**config.mk**
```make
export PLATFORM = ihp-sg13g2
export DESIGN_NAME = wb_serial_master_flat
export DESIGN_NICKNAME = d
export VERILOG_FILES = /design/src/rtl/wb_serial_pkg.sv /design/src/rtl/wb_serial_master_if.sv /design/src/rtl/wb_serial_master.sv /design/src/flat_wrapper.sv
export SDC_FILE = /design/constraint.sdc
export NUM_CORES = 1
export LEC_CHECK = 0
export ABC_CLOCK_PERIOD_IN_PS = 2200
export BUFFER_PORTS_ARGS = -buffer_cell sg13g2_buf_4
export CORE_ASPECT_RATIO = 0.7
export CORE_MARGIN = 20
export CORE_UTILIZATION = 50
export CTS_CLUSTER_SIZE = 6
export DETAILED_ROUTE_END_ITERATION = 6
export GPL_TIMING_DRIVEN = 0
export PLACE_DENSITY_LB_ADDON = 0.08
export SYNTH_ARGS = -nofsm -noshare
export SYNTH_HDL_FRONTEND = slang
export SYNTH_SLANG_ARGS = --single-unit
```
**constraint.sdc**
```tcl
create_clock -name clk -period 2.2 [get_ports clk]
set_input_delay 0.11 -clock clk [delete_from_list [all_inputs] [get_ports clk]]
set_output_delay 0.11 -clock clk [all_outputs]
set_load 0.01 [all_outputs]
```
**src/rtl/wb_serial_pkg.sv**
```systemverilog
// Shared constants, state encoding and response byte helper for the
// byte-stream Wishbone debug master.
package wb_serial_pkg;

    localparam logic [7:0] CMD_RD  = 8'h52;
    localparam logic [7:0] CMD_WR  = 8'h57;
    localparam logic [7:0] RSP_OK  = 8'h4B;
    localparam logic [7:0] RSP_ERR = 8'h45;
    localparam logic [7:0] RSP_TMO = 8'h54;

    typedef enum logic [2:0] {
        ST_IDLE,
        ST_ADDR,
        ST_DATA,
        ST_BUS,
        ST_RESP
    } state_e;

    // Byte idx of a word, most significant byte first.
    function automatic logic [7:0] word_byte(input logic [31:0] w, input logic [1:0] idx);
        case (idx)
            2'd0:    return w[31:24];
            2'd1:    return w[23:16];
            2'd2:    return w[15:8];
            default: return w[7:0];
        endcase
    endfunction

endpackage

```
**src/rtl/wb_serial_master_if.sv**
```systemverilog
// Wishbone classic master port bundle used between the serial master and
// the system interconnect.
interface wb_serial_master_if;

    logic [31:0] wb_adr_o;
    logic [31:0] wb_dat_o;
    logic [31:0] wb_dat_i;
    logic [3:0]  wb_sel_o;
    logic        wb_we_o;
    logic        wb_cyc_o;
    logic        wb_stb_o;
    logic        wb_ack_i;
    logic        wb_err_i;
    logic        wb_rty_i;

    modport master (
        output wb_adr_o, wb_dat_o, wb_sel_o, wb_we_o, wb_cyc_o, wb_stb_o,
        input  wb_dat_i, wb_ack_i, wb_err_i, wb_rty_i
    );

    modport slave (
        input  wb_adr_o, wb_dat_o, wb_sel_o, wb_we_o, wb_cyc_o, wb_stb_o,
        output wb_dat_i, wb_ack_i, wb_err_i, wb_rty_i
    );

endinterface

```
**src/rtl/wb_serial_master.sv**
```systemverilog
// Parses 'R'/'W' command frames from a UART byte stream and runs one 32-bit
// Wishbone classic cycle per frame, returning read data or a status byte.
//
// state   | meaning
// --------+------------------------------------------------------------
// IDLE    | waiting for a command byte, anything else is discarded
// ADDR    | shifting in 4 address bytes
// DATA    | shifting in 4 write data bytes
// BUS     | cyc/stb asserted, waiting for ack/err/rty or timeout
// RESP    | handing response bytes to the transmitter
module wb_serial_master
    import wb_serial_pkg::*;
#(
    parameter int timeout_cycles = 1024
) (
    input  logic                      clk,
    input  logic                      reset,
    input  logic [7:0]                rx_data,
    input  logic                      rx_stb,
    output logic [7:0]                tx_data,
    output logic                      tx_valid,
    input  logic                      tx_ready,
    output logic                      overrun,
    wb_serial_master_if.master        wb
);

    localparam int TMO_W = $clog2(timeout_cycles);
    localparam logic [TMO_W-1:0] TMO_LAST = TMO_W'(timeout_cycles - 1);

    state_e           state_q, state_d;
    logic             we_q, we_d;
    logic [1:0]       cnt_q, cnt_d;
    logic [31:0]      adr_q, adr_d;
    logic [31:0]      dat_q, dat_d;
    logic [31:0]      rdat_q, rdat_d;
    logic [7:0]       rsp_q, rsp_d;
    logic [TMO_W-1:0] tmo_q, tmo_d;
    logic             done_q, done_d;
    logic             cyc_q, cyc_d;
    logic             we_o_q, we_o_d;
    logic             tx_valid_q, tx_valid_d;
    logic [7:0]       tx_data_q, tx_data_d;
    logic             overrun_q, overrun_d;
    logic             rd_ok;

    // Only a successful read returns more than one byte.
    assign rd_ok = (rsp_q == RSP_OK) && !we_q;

    always_comb begin
        state_d    = state_q;
        we_d       = we_q;
        cnt_d      = cnt_q;
        adr_d      = adr_q;
        dat_d      = dat_q;
        rdat_d     = rdat_q;
        rsp_d      = rsp_q;
        tmo_d      = tmo_q;
        done_d     = done_q;
        cyc_d      = cyc_q;
        we_o_d     = we_o_q;
        tx_valid_d = tx_valid_q;
        tx_data_d  = tx_data_q;
        overrun_d  = overrun_q;

        if (rx_stb && (state_q == ST_BUS || state_q == ST_RESP)) begin
            overrun_d = 1'b1;
        end

        case (state_q)
            ST_IDLE: begin
                if (rx_stb && (rx_data == CMD_RD || rx_data == CMD_WR)) begin
                    we_d    = (rx_data == CMD_WR);
                    cnt_d   = 2'd0;
                    state_d = ST_ADDR;
                end
            end
            ST_ADDR: begin
                if (rx_stb) begin
                    adr_d = {adr_q[23:0], rx_data};
                    cnt_d = cnt_q + 2'd1;
                    if (cnt_q == 2'd3) begin
                        cnt_d = 2'd0;
                        if (we_q) begin
                            state_d = ST_DATA;
                        end else begin
                            state_d = ST_BUS;
                            cyc_d   = 1'b1;
                            we_o_d  = 1'b0;
                            tmo_d   = '0;
                            done_d  = 1'b0;
                        end
                    end
                end
            end
            ST_DATA: begin
                if (rx_stb) begin
                    dat_d = {dat_q[23:0], rx_data};
                    cnt_d = cnt_q + 2'd1;
                    if (cnt_q == 2'd3) begin
                        cnt_d   = 2'd0;
                        state_d = ST_BUS;
                        cyc_d   = 1'b1;
                        we_o_d  = 1'b1;
                        tmo_d   = '0;
                        done_d  = 1'b0;
                    end
                end
            end
            ST_BUS: begin
                if (done_q) begin
                    // Termination was sampled last edge; cyc drops one edge later.
                    cyc_d      = 1'b0;
                    we_o_d     = 1'b0;
                    cnt_d      = 2'd0;
                    state_d    = ST_RESP;
                    tx_valid_d = 1'b1;
                    tx_data_d  = rd_ok ? word_byte(rdat_q, 2'd0) : rsp_q;
                end else if (wb.wb_err_i || wb.wb_rty_i) begin
                    done_d = 1'b1;
                    rsp_d  = RSP_ERR;
                end else if (wb.wb_ack_i) begin
                    done_d = 1'b1;
                    rsp_d  = RSP_OK;
                    rdat_d = wb.wb_dat_i;
                end else if (tmo_q == TMO_LAST) begin
                    cyc_d      = 1'b0;
                    we_o_d     = 1'b0;
                    cnt_d      = 2'd0;
                    rsp_d      = RSP_TMO;
                    state_d    = ST_RESP;
                    tx_valid_d = 1'b1;
                    tx_data_d  = RSP_TMO;
                end else begin
                    tmo_d = tmo_q + 1'b1;
                end
            end
            ST_RESP: begin
                if (tx_valid_q && tx_ready) begin
                    if (rd_ok && cnt_q != 2'd3) begin
                        cnt_d     = cnt_q + 2'd1;
                        tx_data_d = word_byte(rdat_q, cnt_q + 2'd1);
                    end else begin
                        cnt_d      = 2'd0;
                        tx_valid_d = 1'b0;
                        state_d    = ST_IDLE;
                    end
                end
            end
            default: begin
                state_d = ST_IDLE;
            end
        endcase
    end

    always_ff @(posedge clk) begin
        if (reset) begin
            state_q    <= ST_IDLE;
            we_q       <= 1'b0;
            cnt_q      <= 2'd0;
            adr_q      <= '0;
            dat_q      <= '0;
            rdat_q     <= '0;
            rsp_q      <= '0;
            tmo_q      <= '0;
            done_q     <= 1'b0;
            cyc_q      <= 1'b0;
            we_o_q     <= 1'b0;
            tx_valid_q <= 1'b0;
            tx_data_q  <= '0;
            overrun_q  <= 1'b0;
        end else begin
            state_q    <= state_d;
            we_q       <= we_d;
            cnt_q      <= cnt_d;
            adr_q      <= adr_d;
            dat_q      <= dat_d;
            rdat_q     <= rdat_d;
            rsp_q      <= rsp_d;
            tmo_q      <= tmo_d;
            done_q     <= done_d;
            cyc_q      <= cyc_d;
            we_o_q     <= we_o_d;
            tx_valid_q <= tx_valid_d;
            tx_data_q  <= tx_data_d;
            overrun_q  <= overrun_d;
        end
    end

    assign wb.wb_adr_o = adr_q;
    assign wb.wb_dat_o = dat_q;
    assign wb.wb_sel_o = {4{cyc_q}};
    assign wb.wb_we_o  = we_o_q;
    assign wb.wb_cyc_o = cyc_q;
    assign wb.wb_stb_o = cyc_q;

    assign tx_data  = tx_data_q;
    assign tx_valid = tx_valid_q;
    assign overrun  = overrun_q;

endmodule

```
**src/flat_wrapper.sv**
```systemverilog
// flat-port wrapper written by rule: the top's interface ports become plain ports
module wb_serial_master_flat import wb_serial_pkg::*;
#(
    parameter int timeout_cycles = 1024
)
  (clk, reset, rx_data, rx_stb, tx_data, tx_valid, tx_ready, overrun, wb_wb_adr_o, wb_wb_dat_o, wb_wb_sel_o, wb_wb_we_o, wb_wb_cyc_o, wb_wb_stb_o, wb_wb_dat_i, wb_wb_ack_i, wb_wb_err_i, wb_wb_rty_i);
  wb_serial_master_if wb_i ();
  input  logic clk;
  input  logic reset;
  input  logic [7:0] rx_data;
  input  logic rx_stb;
  output logic [7:0] tx_data;
  output logic tx_valid;
  input  logic tx_ready;
  output logic overrun;
  output wire logic [$bits(wb_i.wb_adr_o)-1:0] wb_wb_adr_o;
  output wire logic [$bits(wb_i.wb_dat_o)-1:0] wb_wb_dat_o;
  output wire logic [$bits(wb_i.wb_sel_o)-1:0] wb_wb_sel_o;
  output wire logic [$bits(wb_i.wb_we_o)-1:0] wb_wb_we_o;
  output wire logic [$bits(wb_i.wb_cyc_o)-1:0] wb_wb_cyc_o;
  output wire logic [$bits(wb_i.wb_stb_o)-1:0] wb_wb_stb_o;
  input wire logic [$bits(wb_i.wb_dat_i)-1:0] wb_wb_dat_i;
  input wire logic [$bits(wb_i.wb_ack_i)-1:0] wb_wb_ack_i;
  input wire logic [$bits(wb_i.wb_err_i)-1:0] wb_wb_err_i;
  input wire logic [$bits(wb_i.wb_rty_i)-1:0] wb_wb_rty_i;
  assign wb_wb_adr_o = wb_i.wb_adr_o;
  assign wb_wb_dat_o = wb_i.wb_dat_o;
  assign wb_wb_sel_o = wb_i.wb_sel_o;
  assign wb_wb_we_o = wb_i.wb_we_o;
  assign wb_wb_cyc_o = wb_i.wb_cyc_o;
  assign wb_wb_stb_o = wb_i.wb_stb_o;
  assign wb_i.wb_dat_i = wb_wb_dat_i;
  assign wb_i.wb_ack_i = wb_wb_ack_i;
  assign wb_i.wb_err_i = wb_wb_err_i;
  assign wb_i.wb_rty_i = wb_wb_rty_i;
  wb_serial_master #(.timeout_cycles(timeout_cycles)) u_core (.clk(clk), .reset(reset), .rx_data(rx_data), .rx_stb(rx_stb), .tx_data(tx_data), .tx_valid(tx_valid), .tx_ready(tx_ready), .overrun(overrun), .wb(wb_i));
endmodule
```
Word-level counts from Yosys, hierarchy flattened

Cells that the tools add are included.

Eq/ne operators: 29
Reductions and logical operators: 28
Add/subtract/negate cells: 2
Bitwise gates (word level): 2
Muxes and demuxes: 71

Operator list:

| kind                                                                   | count |
|---|---|
| 10-bit two-way mux                                                     | 9 |
| 8-bit two-way mux                                                      | 9 |
| 3-bit two-way mux                                                      | 11 |
| 10-bit case mux with 3 select lines                                    | 1 |
| 8-bit by 7-bit equality test with 1-bit output (second input constant) | 3 |
| 1-bit two-way mux                                                      | 24 |
| 8-bit case mux with 3 select lines                                     | 1 |
| 2-bit != test (second input constant)                                  | 11 |
| 10-bit AND reduction                                                   | 2 |
| 2-bit two-way mux                                                      | 9 |
| 6-bit AND reduction                                                    | 3 |
| 8-bit case mux with 2 select lines                                     | 1 |
| 3-bit case mux with 5 select lines                                     | 1 |
| 10-bit by 1-bit adder with 10-bit output (second input constant)       | 1 |
| 10-bit equality test (second input constant)                           | 1 |
| 3-bit by 2-bit != test with 1-bit output (second input constant)       | 3 |
| 1-bit case mux with 3 select lines                                     | 3 |
| 9-bit AND reduction                                                    | 1 |
| 2-bit by 1-bit != test with 1-bit output (second input constant)       | 4 |
| 2-bit case mux with 4 select lines                                     | 1 |
| 7-bit AND reduction                                                    | 1 |
| 3-bit by 2-bit equality test with 1-bit output (second input constant) | 2 |
| 2-bit AND reduction                                                    | 3 |
| 3-bit nonzero test                                                     | 2 |
| other kinds (17)                                                       | 25 |

Bits of input ports: 47
Word-level logic and storage cells: 146
Register bits: 133
Output and inout port bits: 81

Logic depth before layout (Yosys ltp)

Gate-level depths: netlist of run 1.

Depth after elaboration: 6
Gate-level depth with buffers: 9

Least setup slack after synthesis of run 1

OpenSTA, ideal clock, no wires.

Path kind: reg2reg
Start: reg u_core.tmo_q[5]
End: reg u_core.tx_data_q[6], in the netlist u_core.tx_data[6]
Path slack: 0.881 ns
Arrival: 1.202 ns
Stages on the path, launching flop included: 8
Library setup time: 0.117 ns
Cell sequence: dfrbpq_1 -> nand4_1 -> nor4_2 -> o21ai_1 -> nor2b_2 -> buf_8 -> mux2_2 -> and2_1

Cells in the longest elaborated chain, start to end: 3

Ends and longest elaborated chain:

| element                                            | RTL line                | text |
|---|---|---|
| from (decl)                                        | wb_serial_master.sv:37  | `logic [TMO_W-1:0] tmo_q, tmo_d;` |
| from (signal assigned)                             | wb_serial_master.sv:179 | `tmo_q <= tmo_d;` |
| 10-bit equality test                               | wb_serial_master.sv:125 | `end else if (tmo_q == TMO_LAST) begin` |
| 3-bit by 2-bit != test with 1-bit output (no line) | -                       |  |
| 6-bit AND reduction (no line)                      | -                       |  |
| to (signal assigned)                               | wb_serial_master.sv:184 | `tx_data_q <= tx_data_d;` |
| to (decl)                                          | wb_serial_master.sv:42  | `logic [7:0] tx_data_q, tx_data_d;` |

Every way passes these cells.
A chain may end at the register's enable or synchronous reset.

Worst setup path after layout of run 1

Start: reg u_core.tmo_q[5]
End: reg u_core.tx_data_q[2], in the netlist u_core.tx_data[2]

Same word-level chain as after synthesis.

==> run summary, run 1 <==
* run status: finished, violations left
* violations in the final reports: max-fanout violations
* die height: 167 um
* largest area contributor in the netlist: sg13g2_dfrbpq_1
* top-area cell type share of the netlist area: 55.2%
* source-to-sink clock delay at the later pin of the worst-skew pair: 0.36 ns
* pin count of the biggest net entering global routing: 17
* Std-Cell Core Area: 0.0219 mm^2
* top-count cell post-synth: sg13g2_nand2_1
* last weighted congestion value of the routability-driven placer: 0.504
* ordered cell list for the critical path: nand4_1 -> nor4_2 -> o21ai_1 -> nor2b_2 -> buf_8 -> buf_16 -> buf_1 -> nand3_1 -> a21oi_1
* final-report max-slew violation count: 0
* setup TNS: 0 ns
* cells resized by post-CTS repair: 0
* top cells by area in the synthesized netlist: sg13g2_dfrbpq_1 55%, sg13g2_nand2_1 14%, sg13g2_a21oi_1 9.3%, sg13g2_buf_1 2.6%, sg13g2_mux4_1 2.0%
* highest clock rate: 0.549 GHz
* Power Density: 407 mW/mm^2
* non-filler cells in the finished layout: 1090
* die span in x: 222 um
* cts bufs inserted: 49
* total routing resource utilization after global routing: 10.8%
* H-tree level count: 5
* Root Buffer: sg13g2_buf_8
* final hold viol count: 0
* GRT overflow: 0
* largest fanout of any net on the critical path: 8
* net total in the final layout: 1137
* Max Root-Sink Buffers: 3
* post-detailed-route DRC marker count: 0
* Post-Synthesis Cells: 702
* number of warnings reported in the yosys synthesis log: 1
* fraction of layout cells with a size suffix above 1: 18.0%
* setup repair after global routing missed its margin: no
* HPWL after DPL: 23.1 mm
* final period demand of the worst path: 1.82 ns
* worst path arrival time: 2.04 ns
* critical path capture point type: register
* num tapcells: 0
* Final Routed Wirelength: 29.7 mm
* row cnt: 32
* #FFs+latches synth: 130
* area growth from synthesis to final layout: 45.5%
* portion of the clock cycle consumed by the worst path in the final layout: 82.7%
* io pins: 128
* commonest cells in the synthesized netlist: 218 x sg13g2_nand2_1, 130 x sg13g2_dfrbpq_1, 118 x sg13g2_a21oi_1, 42 x sg13g2_buf_1
* average footprint of a synthesized cell: 16.4 um^2
* sequential element share of the synthesized area: 55.2%
* initial core utilization: 52.7%
* Lkg Pwr: 457 nW
* vias per cell: 5.58
* WP data required: 2.42 ns
* Worst Clk Skew: 0.00644 ns
* Unique masters post-synth: 39
* Slew @ Worst Pin: 0.408 ns
* wire length of the first global-routing pass: 45.5 mm
* antenna violation net count after detailed routing: 0
* worst vdd rail ir drop: 11.3 mV
* Maximum Capacitance Violations: 0
* worst hold-check path type: in -> reg
* die footprint: 0.0370 mm^2
* diodes inserted: 0
* final cell utilization of the core: 76.7%
* detailed-routing iteration count for the pre-antenna-repair pass: 4
* setup-violating endpoint count in the final report: 0
* port buffer count: 126
* startpoint class of the critical path: register
* highest-delay cell along the critical path: sg13g2_nor4_2
* Power, Total: 6.83 mW
* CTS tree: done
* max-fanout violation count: 1
* leading register cell type out of synthesis: sg13g2_dfrbpq_1
* Clk pin slew, worst setup/hold paths: 0.03 ns
* number of vias in the routed layout: 6085
* worst setup path class: reg -> reg
* number of antenna violations at the first check in global routing: 0
* Placed Cells: 998
* post-synthesis cell area: 0.0115 mm^2
* Slew headroom: 83.7%
* Max stage delay on crit path: 0.30 ns
* total clock sinks: 130
* detailed router's first-iteration violation count: 303
* Avg WL per Cell: 27.2 um
* vias in the first global route: 6442
-- cell families after synthesis --
logic type	after synthesis	share of synthesized area, %
simple gates	339	24.3
compound gates	148	11.8
flops	130	55.2
buf+inv	67	5.08
mux	11	2.78
xor+xnor	6	0.755
other cells	1	0.0629
-- per-stage QoR --
stage | hold slack, ns | cell area (um^2) | setup slack (ns)
CTS | 0.0281 | 16800 | 0.415
detailed placement | 0.283 | 14600 | 0.451
global route | 0.0518 | 16800 | 0.220
floorplan | 0.216 | 12500 | 0.881
finish | 0.0489 | 16800 | 0.380
global placement | 0.281 | 14300 | 0.661
-- registers in the layout, summed over array words and instances (netlist names) --
| signal | cells |
|---|---|
| u_core.wb.wb_cyc_o | 1 |
| u_core.cnt_q | 2 |
| u_core.we_q | 1 |
| u_core.rsp_q | 5 |
| u_core.wb.wb_we_o | 1 |
| u_core.tx_valid | 1 |
| u_core.wb.wb_dat_o | 32 |
| u_core.overrun | 1 |
| u_core.done_q | 1 |
| u_core.rdat_q | 32 |
| u_core.tmo_q | 10 |
| u_core.wb.wb_adr_o | 32 |
| u_core.state_q | 3 |
| u_core.tx_data | 8 |
-- layer usage --
layer | routed length (um) | vias to the layer above | global-route usage, %
Metal5 | 18 | - | 0
Metal4 | 969 | 4 | 0.259
Metal3 | 13800 | 195 | 18.1
Metal2 | 14900 | 2761 | 25.6
Metal1 | - | 3125 | -
-- worst max-delay path, delay by kind of cell, from the launching register on --
family	cells	cell delay, ns
and+or+nand+nor	4	0.83
buffers and inverters	3	0.32
DFF	1	0.21
AOI/OAI and AO/OA	2	0.32
-- final timing paths --
path                                  startpoint                             endpoint  slack [ns]  depth (start not counted)
max                 u_core.tmo_q[5]$_SDFFE_PP0P_       u_core.tx_data[2]$_SDFFE_PP0P_        0.38                          9
min                                  wb_wb_rty_i         u_core.rsp_q[4]$_SDFFE_PP0P_        0.05                          4
max reg2reg         u_core.tmo_q[5]$_SDFFE_PP0P_       u_core.tx_data[2]$_SDFFE_PP0P_        0.38                          9
min reg2reg  u_core.wb.wb_adr_o[30]$_SDFFE_PP0P_  u_core.wb.wb_adr_o[30]$_SDFFE_PP0P_        0.30                          2
-- placed cells by master, fill, tap and decap left out, types with 6 or more instances in the layout --
cell type / n
sg13g2_nand2_1: 218
sg13g2_dfrbpq_1: 130
sg13g2_tiehi: 130
sg13g2_buf_4: 127
sg13g2_a21oi_1: 118
sg13g2_buf_1: 83
sg13g2_dlygate4sd3_1: 41
sg13g2_buf_8: 37
sg13g2_nor2_1: 23
sg13g2_o21ai_1: 23
sg13g2_buf_16: 17
sg13g2_inv_1: 15
sg13g2_nor3_1: 14
sg13g2_nand4_1: 11
sg13g2_nand2b_1: 10
sg13g2_and2_1: 10
sg13g2_nand3_1: 10
sg13g2_and3_1: 9
sg13g2_nand3b_1: 7
sg13g2_nor2b_1: 6
sg13g2_mux4_1: 6
-- area by class of cell --
class | instances | area (um^2)
sequential | 130 | 6370
fill | 906 | 5100
multi-input combinational | 504 | 4580
timing repair buffer | 208 | 2800
clock buffer | 49 | 1500
tie | 130 | 943
buffer | 53 | 504
inverter | 14 | 81.6
clock inverter | 2 | 10.9
-- report_power, final --
group / internal (mW) / switching (mW)
Clock: 2.15 / 0.867
Sequential: 3.26 / 0.0186
Combinational: 0.223 / 0.311
Total: 5.63 / 1.20
-- timing repair --
item | 4_1_cts | 5_1_grt
setup buffers | 0 | 0
endpoints found under the hold margin | 50 | 0
hold buffers | 41 | 0
(Power assumes the default switching activity.)
==> run 2, diff against run 1 <==
--- a/config.mk
+++ b/config.mk
@@ -5,7 +5,7 @@
 export SDC_FILE = /design/constraint.sdc
 export NUM_CORES = 1
 export LEC_CHECK = 0
-export ABC_CLOCK_PERIOD_IN_PS = 2200
+export ABC_CLOCK_PERIOD_IN_PS = 1550
 export BUFFER_PORTS_ARGS = -buffer_cell sg13g2_buf_4
 export CORE_ASPECT_RATIO = 0.7
 export CORE_MARGIN = 20
==> constraint.sdc (replaced) <==
create_clock -name clk -period 1.55 [get_ports clk]
set_input_delay 0.0775 -clock clk [delete_from_list [all_inputs] [get_ports clk]]
set_output_delay 0.0775 -clock clk [all_outputs]
set_load 0.01 [all_outputs]
==> run summary, run 2 (same netlist as run 1, synthesis figures left out) <==
* run status: finished, violations left
* violations in the final reports: max-fanout violations
* area growth from synthesis to final layout: 48.1%
* final hold viol count: 0, unchanged
* most common cell after layout, fill and taps aside: sg13g2_nand2_1
* fraction of layout cells with a size suffix above 1: 20.7%, +2.7 points
* GRT overflow: 0, unchanged
* Clk pin slew, worst setup/hold paths: 0.02 ns, about the same
* setup-violating endpoint count in the final report: 0, unchanged
* Maximum Capacitance Violations: 0, unchanged
* WP data required: 1.77 ns, -0.65 ns
* vias in the first global route: 6492, +0.78%
* max-fanout violation count: 1, unchanged
* crit path launch: u_core.state_q[2]$_SDFFE_PP0P_
* portion of the clock cycle consumed by the worst path in the final layout: 95.7%, +13 points
* cell count of the worst reg-to-reg path: 9, unchanged
* final-report max-slew violation count: 0, unchanged
* port buffer count: 126, unchanged
* net total in the final layout: 1159, +1.9%
* row cnt: 32, unchanged
* sequential cell area in the final layout: 0.00638 mm^2, +0.14%
* worst setup path class: reg -> reg
* worst hold-check path type: in -> reg
* worst slack, placed: -0.199 ns, -0.650 ns
* detailed-routing iteration count for the pre-antenna-repair pass: 5, +1
* Max Root-Sink Buffers: 3, unchanged
* total clock sinks: 130, unchanged
* Final Routed Wirelength: 30.2 mm, +1.7%
* start of the worst register-to-register path: u_core.state_q[2]$_SDFFE_PP0P_
* Power, Total: 9.75 mW, +43%
* vias per cell: 5.60, +0.24%
* diodes inserted: 0, unchanged
* number of vias in the routed layout: 6223, +2.3%
* source-to-sink clock delay at the later pin of the worst-skew pair: 0.37 ns, about the same
* cts bufs inserted: 49, unchanged
* initial core utilization: 52.7%, unchanged
* Lkg Pwr: 446 nW, -2.5%
* Root Buffer: sg13g2_buf_8
* highest signal layer in the routed design: Metal5
* total routing resource utilization after global routing: 10.9%, +0.078 points
* last weighted congestion value of the routability-driven placer: 0.504, unchanged
* leading cell types in the layout, fill and taps excluded: 217 x sg13g2_nand2_1, 130 x sg13g2_buf_4, 130 x sg13g2_tiehi
* die footprint: 0.0370 mm^2, unchanged
* register-to-register setup slack: 0.07 ns, -0.31 ns
* Crit path max-delay family: buffers and inverters
* CP Buf/Inv Count: 6, +3
* most frequent cell on the critical path: sg13g2_buf_1
* setup repair after global routing missed its margin: no
* number of antenna violations at the first check in global routing: 0, unchanged
* worst vdd rail ir drop: 17.1 mV, +51%
* Std-Cell Core Area: 0.0219 mm^2, unchanged
* Slew headroom: 88.0%, +4.3 points
* Final Worst Setup Slack: 0.0667 ns, -0.313 ns
* H-tree level count: 5, unchanged
* final cell utilization of the core: 78.1%, +1.4 points
* CTS tree: done
* num tapcells: 0, unchanged
* worst setup path end: u_core.wb.wb_dat_o[2]$_SDFFE_PP0P_
* area taken by multi-input logic gates: 0.00463 mm^2, +1.2%
* detailed router's first-iteration violation count: 278, -8.3%
* Slew @ Worst Pin: 0.300 ns, -0.108 ns
* post-detailed-route DRC marker count: 0, unchanged
* final period demand of the worst path: 1.48 ns, -0.337 ns
* HPWL after DPL: 23.1 mm, unchanged
* largest fanout of any net on the critical path: 8, unchanged
* wire length of the first global-routing pass: 45.8 mm, +0.78%
* Power Density: 570 mW/mm^2, +40%
* die span in x: 222 um, unchanged
* ordered cell list for the critical path: buf_8 -> buf_1 -> buf_1 -> buf_2 -> nor3_2 -> buf_1 -> buf_2 -> nand2_1 -> a21oi_1
* Stages on worst setup path: 9, unchanged
* io pins: 128, unchanged
* antenna violation net count after detailed routing: 0, unchanged
* routed wire length on Metal3: 13.8 mm, +0.18%
* Max stage delay on crit path: 0.19 ns, -0.11 ns
* Avg WL per Cell: 27.2 um, -0.31%
* highest-delay cell along the critical path: sg13g2_dfrbpq_1
* pin count of the biggest net entering global routing: 17, unchanged
* worst path arrival time: 1.71 ns, -0.33 ns
* Metal2 routed wirelength after detailed routing: 15.2 mm, +2.4%
* destination of the worst register-to-register timing path: u_core.wb.wb_dat_o[2]$_SDFFE_PP0P_
* startpoint class of the critical path: register
* highest clock rate: 0.674 GHz, +23%
* Fillers: 882, -2.6%
* Worst Clk Skew: 0.00726 ns, +0.000824 ns
* critical path capture point type: register
* Metal4 routed WL: 1.05 mm, +8.2%
* die height: 167 um, unchanged
[run 2: cell count changes in the layout (fill, tap and decap cells not counted), sizes merged]
| cell | delta |
|---|---|
| buf | +20 |
| dlygate4sd3 | +2 |
[run 2: worst min-delay path by stage]
stage | cells past startpoint | to | slack (ns) | start
floorplan | 2 | u_core.rdat_q[0]$_SDFFE_PP0P_ | 0.18 | wb_wb_dat_i[0]
global route | 3 | u_core.wb.wb_dat_o[20]$_SDFFE_PP0P_ | 0.04 | reset
global placement | 3 | u_core.rdat_q[20]$_SDFFE_PP0P_ | 0.25 | wb_wb_dat_i[20]
finish | 3 | u_core.wb.wb_dat_o[20]$_SDFFE_PP0P_ | 0.03 | reset
CTS | 3 | u_core.wb.wb_dat_o[19]$_SDFFE_PP0P_ | 0.003 | reset
detailed placement | 3 | u_core.rdat_q[20]$_SDFFE_PP0P_ | 0.25 | wb_wb_dat_i[20]
[run 2: layout make-up]
type | instances | share of cell area, %
plain buffers | 52 | 2.91
clock buffers | 49 | 8.80
clock inverters | 2 | 0.0637
inverters | 14 | 0.478
multi-input cells | 504 | 27.1
flip-flops and latches | 130 | 37.3
tie cells | 130 | 5.52
repair buffers | 231 | 17.8
[run 2: layer usage]
metal	vias up	GRT usage, %
Metal1	3165	-
Metal2	2836	25.7
Metal3	215	18.2
Metal4	7	0.342
Metal5	-	0
[run 2: repair_timing]
action                                  in CTS  in global routing
gates resized for setup                     14                 22
endpoints found under the hold margin       51                  0
pin swaps                                    5                  8
endpoints found under the setup margin      79                 73
setup buffers                               12                  9
hold buffers                                43                  0
[run 2: worst reg2reg max path: cells and delay by family (launching register included)]
family / cells / stage delay (ns)
buffers and inverters: 6 / 0.83
AND/OR/NAND/NOR: 2 / 0.24
flip-flops: 1 / 0.19
AO/OA/AOI/OAI: 1 / 0.09
[run 2: where the power goes]
| group | switching [mW] | internal (mW) | total, mW |
|---|---|---|---|
| clock network | 1.24 | 3.06 | 4.30 |
| registers | 0.0264 | 4.63 | 4.65 |
| logic | 0.455 | 0.341 | 0.796 |
| total | 1.72 | 8.02 | 9.75 |
[run 2: metrics by stage]
stage	instance area [um^2]	setup TNS (ns)	hold slack, ns	instances
global route	17100	0	0.0376	1112
finish	17100	0	0.0327	1112
floorplan	12500	0	0.183	831
detailed placement	14600	-7.24	0.251	998
global placement	14300	0	0.248	957
CTS	17000	-0.0114	0.00348	1103
